--- src/rtl/ota_sc_phase_ctrl.sv ---
// ota_sc_phase_ctrl: bias power-up sequencer and non-overlapping
// two-phase clock generator for the switched-capacitor filter OTA.
module ota_sc_phase_ctrl #(
   parameter int KICK_CYC   = 4,
   parameter int SETTLE_CYC = 32,
   parameter int CNT_W      = 16
) (
   input  logic             clk,
   input  logic             rst_n,
   input  logic             en,
   input  logic [7:0]       ph_len,
   input  logic [3:0]       nov,
   output logic             bias_en,
   output logic             bias_kick,
   output logic             phi1,
   output logic             phi1e,
   output logic             phi2,
   output logic             ready,
   output logic             sample_valid,
   output logic [CNT_W-1:0] period_cnt
);

   localparam int TW = 16;

   localparam logic [2:0] S_IDLE   = 3'd0;
   localparam logic [2:0] S_KICK   = 3'd1;
   localparam logic [2:0] S_SETTLE = 3'd2;
   localparam logic [2:0] S_RUN    = 3'd3;
   localparam logic [2:0] S_DRAIN  = 3'd4;

   localparam logic [1:0] P_P1 = 2'd0;
   localparam logic [1:0] P_D1 = 2'd1;
   localparam logic [1:0] P_P2 = 2'd2;
   localparam logic [1:0] P_D2 = 2'd3;

   localparam logic [TW-1:0] KICK_LD   = TW'(KICK_CYC - 1);
   localparam logic [TW-1:0] SETTLE_LD = TW'(SETTLE_CYC - 1);

   logic [1:0]       rel_q, rel_d;
   logic             en_q, en_d;
   logic [2:0]       state_q, state_d;
   logic [1:0]       sub_q, sub_d;
   logic [TW-1:0]    tmr_q, tmr_d;
   logic [7:0]       len_q, len_d;
   logic [3:0]       nv_q, nv_d;
   logic [CNT_W-1:0] pcnt_q, pcnt_d;

   logic bias_en_q, bias_en_d;
   logic kick_q, kick_d;
   logic phi1_q, phi1_d;
   logic phi1e_q, phi1e_d;
   logic phi2_q, phi2_d;
   logic ready_q, ready_d;
   logic sv_q, sv_d;

   logic [TW-1:0] len_ld, nv_ld, tmr_dec;
   logic          tmr_done, go, sv_ev;

   assign len_ld   = TW'(len_q) - TW'(1);
   assign nv_ld    = TW'(nv_q) - TW'(1);
   assign tmr_dec  = tmr_q - TW'(1);
   assign tmr_done = (tmr_q == '0);
   // en is only honoured once the reset release has fully propagated
   assign go       = en_q & rel_q[1];

   always_comb begin
      rel_d   = {rel_q[0], 1'b1};
      en_d    = en & rel_q[0];
      state_d = state_q;
      sub_d   = sub_q;
      tmr_d   = tmr_q;
      len_d   = len_q;
      nv_d    = nv_q;
      pcnt_d  = pcnt_q;
      sv_ev   = 1'b0;
      unique case (state_q)
         S_IDLE: begin
            if (go) begin
               state_d = S_KICK;
               tmr_d   = KICK_LD;
               len_d   = (ph_len == 8'd0) ? 8'd1 : ph_len;
               nv_d    = (nov == 4'd0) ? 4'd1 : nov;
            end
         end
         S_KICK: begin
            if (!en_q) begin
               state_d = S_IDLE;
            end else if (tmr_done) begin
               state_d = S_SETTLE;
               tmr_d   = SETTLE_LD;
            end else begin
               tmr_d = tmr_dec;
            end
         end
         S_SETTLE: begin
            if (!en_q) begin
               state_d = S_IDLE;
            end else if (tmr_done) begin
               state_d = S_RUN;
               sub_d   = P_P1;
               tmr_d   = len_ld;
               pcnt_d  = '0;
            end else begin
               tmr_d = tmr_dec;
            end
         end
         S_RUN: begin
            if (!en_q) begin
               state_d = S_DRAIN;
               tmr_d   = nv_ld;
            end else if (tmr_done) begin
               unique case (sub_q)
                  P_P1: begin
                     sub_d = P_D1;
                     tmr_d = nv_ld;
                  end
                  P_D1: begin
                     sub_d = P_P2;
                     tmr_d = len_ld;
                  end
                  P_P2: begin
                     sub_d  = P_D2;
                     tmr_d  = nv_ld;
                     pcnt_d = pcnt_q + CNT_W'(1);
                     sv_ev  = 1'b1;
                  end
                  default: begin
                     sub_d = P_P1;
                     tmr_d = len_ld;
                  end
               endcase
            end else begin
               tmr_d = tmr_dec;
            end
         end
         S_DRAIN: begin
            if (tmr_done) begin
               state_d = S_IDLE;
            end else begin
               tmr_d = tmr_dec;
            end
         end
         default: begin
            state_d = S_IDLE;
            tmr_d   = '0;
         end
      endcase
   end

   // outputs decoded from next state so every pin comes straight off a flop
   always_comb begin
      bias_en_d = (state_d != S_IDLE);
      kick_d    = (state_d == S_KICK);
      ready_d   = (state_d == S_RUN);
      phi1_d    = ready_d && (sub_d == P_P1);
      phi1e_d   = phi1_d && (tmr_d != '0);
      phi2_d    = ready_d && (sub_d == P_P2);
      sv_d      = sv_ev;
   end

   always_ff @(posedge clk or negedge rst_n) begin
      if (!rst_n) begin
         rel_q     <= '0;
         en_q      <= 1'b0;
         state_q   <= S_IDLE;
         sub_q     <= P_P1;
         tmr_q     <= '0;
         len_q     <= 8'd1;
         nv_q      <= 4'd1;
         pcnt_q    <= '0;
         bias_en_q <= 1'b0;
         kick_q    <= 1'b0;
         phi1_q    <= 1'b0;
         phi1e_q   <= 1'b0;
         phi2_q    <= 1'b0;
         ready_q   <= 1'b0;
         sv_q      <= 1'b0;
      end else begin
         rel_q     <= rel_d;
         en_q      <= en_d;
         state_q   <= state_d;
         sub_q     <= sub_d;
         tmr_q     <= tmr_d;
         len_q     <= len_d;
         nv_q      <= nv_d;
         pcnt_q    <= pcnt_d;
         bias_en_q <= bias_en_d;
         kick_q    <= kick_d;
         phi1_q    <= phi1_d;
         phi1e_q   <= phi1e_d;
         phi2_q    <= phi2_d;
         ready_q   <= ready_d;
         sv_q      <= sv_d;
      end
   end

   assign bias_en      = bias_en_q;
   assign bias_kick    = kick_q;
   assign phi1         = phi1_q;
   assign phi1e        = phi1e_q;
   assign phi2         = phi2_q;
   assign ready        = ready_q;
   assign sample_valid = sv_q;
   assign period_cnt   = pcnt_q;

endmodule

--- config.mk ---
export PLATFORM = ihp-sg13g2
export DESIGN_NAME = ota_sc_phase_ctrl
export DESIGN_NICKNAME = d
export VERILOG_FILES = /design/src/rtl/ota_sc_phase_ctrl.sv
export SDC_FILE = /design/constraint.sdc
export NUM_CORES = 1
export LEC_CHECK = 0
export BUFFER_PORTS_ARGS = -buffer_cell sg13g2_buf_2
export CORE_MARGIN = 24
export CORE_UTILIZATION = 55
export DETAILED_ROUTE_END_ITERATION = 6
export PLACE_DENSITY_LB_ADDON = 0.12
export RECOVER_POWER = 50
export SYNTH_ARGS = -nofsm -noshare
export SYNTH_HDL_FRONTEND = slang
export SYNTH_SLANG_ARGS = --single-unit
--- constraint.sdc ---
create_clock -name clk -period 2.5 [get_ports clk]
set_input_delay 0.375 -clock clk [delete_from_list [all_inputs] [get_ports clk]]
set_output_delay 0.375 -clock clk [all_outputs]
set_load 0.1 [all_outputs]
==> flow_metrics.env <==
export IMPL_tapCellCount=0
export IMPL_area_delta_synth_final_pct=12.97
export IMPL_yosysUniqueCellTypes=31
export IMPL_first_iter_violations=203
export IMPL_portBuffers=37
export IMPL_syn_area_um2=6129
export IMPL_synthesis_nets=405
export IMPL_synth_top_cell_area_share_pct=47.16
export IMPL_required_ns=2.70
export IMPL_status="finished, violations left"
export IMPL_yosysSeqAreaShare_pct=47.16
export IMPL_worst_slew_pin_slew_ns=0.4822
export IMPL_finalHoldViolations=0
export IMPL_setup_viol=0
export IMPL_dr_pass1_iters=4
export IMPL_tritoncts="done"
export IMPL_synthCells=390
export IMPL_violations="fanout limit"
export IMPL_clk_path_buf_depth=2
export IMPL_relSlewSlack_pct=80.77
export IMPL_drv_slew=0
export IMPL_yosysTopAreaCell="dfrbpq_1"
export IMPL_vdd_ir_drop_max_uv=3785
export IMPL_p_per_area_nw_per_um2=342.9
export IMPL_nFillCells=555
export IMPL_total_power_mw=2.374
export IMPL_syn_mean_instance_area_um2=15.72
export IMPL_yosysWarnings=1
export IMPL_fin_crit_ns=1.893
export IMPL_hold_path_class="in2reg"
export IMPL_fin_util_pct=64.54
export IMPL_grt_pass1_vias=3006
export IMPL_fmax_ghz=0.5284
export IMPL_numCtsBuffers=17
export IMPL_grt_max_degree=17
export IMPL_grt_pass1_wl_mm=18.84
export IMPL_layout_commonest_cell="dfrbpq_1"
export IMPL_post_cts_resized=0
export IMPL_htreeDepth=4
export IMPL_crit_chain="nor4_2 > nand4_1 > nor4_2 > a221oi_1 > nand4_1 > nor4_1 > and4_1 > a21oi_1"
export IMPL_dp_hpwl_mm=9.228
export IMPL_synth_seq_cells=59
export IMPL_highest_signal_layer="Metal5"
export IMPL_die_w_um=153.6
export IMPL_num_antenna_cells=0
export IMPL_initial_core_util_pct=57.13
export IMPL_chipHeight_um=153.6
export IMPL_io_pin_count=38
export IMPL_dieArea_um2=23580
export IMPL_grt_usage_pct=7.092
export IMPL_critPathKind="reg2reg"
export IMPL_worstPathArrival_ns=2.09
export IMPL_drv_fanout=1
export IMPL_crit_path_start="tmr_q[0]$_DFF_PN0_"
export IMPL_r2r_start="tmr_q[0]$_DFF_PN0_"
export IMPL_wl_metal2_mm=5.846
export IMPL_ys_top_cells_by_area="dfrbpq_1 47%, o21ai_1 7.3%, nand2_1 4.5%, mux2_1 4.1%, a21oi_1 3.7%"
export IMPL_hp_start="en"
export IMPL_cap_violations=0
export IMPL_place_congestion=0.5075
export IMPL_avgViaCountPerCell=6.821
export IMPL_clk_pin_slew_ns=0.03
export IMPL_core_region_area_um2=10730
export IMPL_rsz0062_at_grt="no"
export IMPL_wl_metal4_um=582
export IMPL_cp_end_kind="flop"
export IMPL_timing_final_crit_share_pct=75.70
export IMPL_wirelength_mm=11.96
export IMPL_path_max_fanout=8
export IMPL_ctsHoldBuffers=0
export IMPL_skew_ns=0.003956
export IMPL_wl_metal3_mm=5.511
export IMPL_grt_remaining_overflow=0
export IMPL_cts_sinks=59
export IMPL_routedWlPerCell_um=26.11
export IMPL_worst_path_largest_cell_delay_ns=0.47
export IMPL_tns_ns=0
export IMPL_num_vias=3124
export IMPL_start_kind="flop"
export IMPL_drive_above_1_share_pct=12.23
export IMPL_drc=0
export IMPL_clock_latency_ns=0.33
export IMPL_fp_row_count=27
export IMPL_slowest_stage="nand4_1"
export IMPL_postCtsSetupBuffers=0
export IMPL_finalNetCount=470
export IMPL_postRouteAntennaNets=0
export IMPL_ctsRootBufferMaster="buf_4"
export IMPL_final_cell_mix="59 x dfrbpq_1, 49 x o21ai_1, 38 x nand2_1"
export IMPL_antenna_found_initial=0
export IMPL_p_leak_nw=273.4
[flip-flops by register name, indices dropped and copies added (netlist names)]
| register | flops |
|---|---|
| phi1 | 1 |
| phi1e | 1 |
| rel_q | 2 |
| len_q | 8 |
| period_cnt | 16 |
| sample_valid | 1 |
| nv_q | 4 |
| ready | 1 |
| state_q | 3 |
| sub_q | 2 |
| bias_kick | 1 |
| bias_en | 1 |
| phi2 | 1 |
| en_q | 1 |
| tmr_q | 16 |
[cells by family (layout without fill, tap and decap cells)]
kind of cell,after synthesis,in the layout,share of synthesized area (%)
AOI/OAI and AO/OA,89,89,13.94
xor gates and xnor gates,7,7,1.658
buffers and inverters,30,98,3.345
DFF,59,59,47.16
muxes,14,14,4.145
other,1,1,0.1184
and+or+nand+nor,190,190,29.63
[worst paths after layout]
check	endpoint	slack [ns]	cells past startpoint
max reg2reg	phi1e$_DFF_PN0_	0.61	8
min reg2reg	rel_q[1]$_DFF_PN0_	0.22	0
max in group asynchronous	tmr_q[11]$_DFF_PN0_	1.54	4
min	en_q$_DFF_PN0_	0.19	2
min in group asynchronous	rel_q[0]$_DFF_PN0_	0.29	1
max	phi1e$_DFF_PN0_	0.61	8
[cells in the mapped netlist]
cell,number
and4_1,5
nor4_1,4
buf_2,7
dfrbpq_1,59
o21ai_1,49
nor4_2,5
a22oi_1,8
xnor2_1,5
nand3b_1,7
nand2b_1,9
nand2_2,1
nand4_1,10
inv_1,14
nand2_1,38
xor2_1,2
nor2_1,29
a221oi_1,4
nor3_1,12
tiehi,1
or3_1,6
a21oi_1,25
nand3_1,23
and3_1,6
nor2_2,3
or2_1,9
a21o_1,3
nor2b_1,6
and2_1,13
or4_1,4
mux2_1,14
buf_1,9
[power by group]
group / switching (mW) / internal (mW)
clock: 0.281 / 0.487
sequential: 0.0468 / 1.35
combinational: 0.115 / 0.0934
[stage by stage]
step / hold slack, ns / std cells / worst slack (ns) / cell area [um^2]
CTS: 0.1798 / 458 / 0.6453 / 6936
global route: 0.1660 / 458 / 0.4783 / 6924
floorplan: 0.1919 / 390 / 0.7012 / 6129
detailed placement: 0.2048 / 436 / 0.6644 / 6517
finish: 0.1924 / 458 / 0.6075 / 6924
global placement: 0.1952 / 436 / 0.6734 / 6517
[routing by layer]
metal	GRT usage [%]	up-vias
Metal1	-	1573
Metal3	11.33	114
Metal5	0	-
Metal2	17.56	1434
Metal4	0.1922	3
[critical path, delay by kind of cell, from the launching register on]
kind	cells	cell delay [ns]
compound gates	2	0.26
flops	1	0.25
simple gates	6	1.25
[final cells by class]
class,count,area [um^2],share of cell area [%]
clock buffer,17,391.9,5.660
clock inverter,5,27.22,0.3931
inverter,14,76.20,1.101
multi-input combinational,300,3026,43.71
sequential,59,2890,41.75
tie,1,7.258,0.1048
timing repair buffer,62,504.4,7.285
Note: power is estimated with default switching activity, not from simulation.
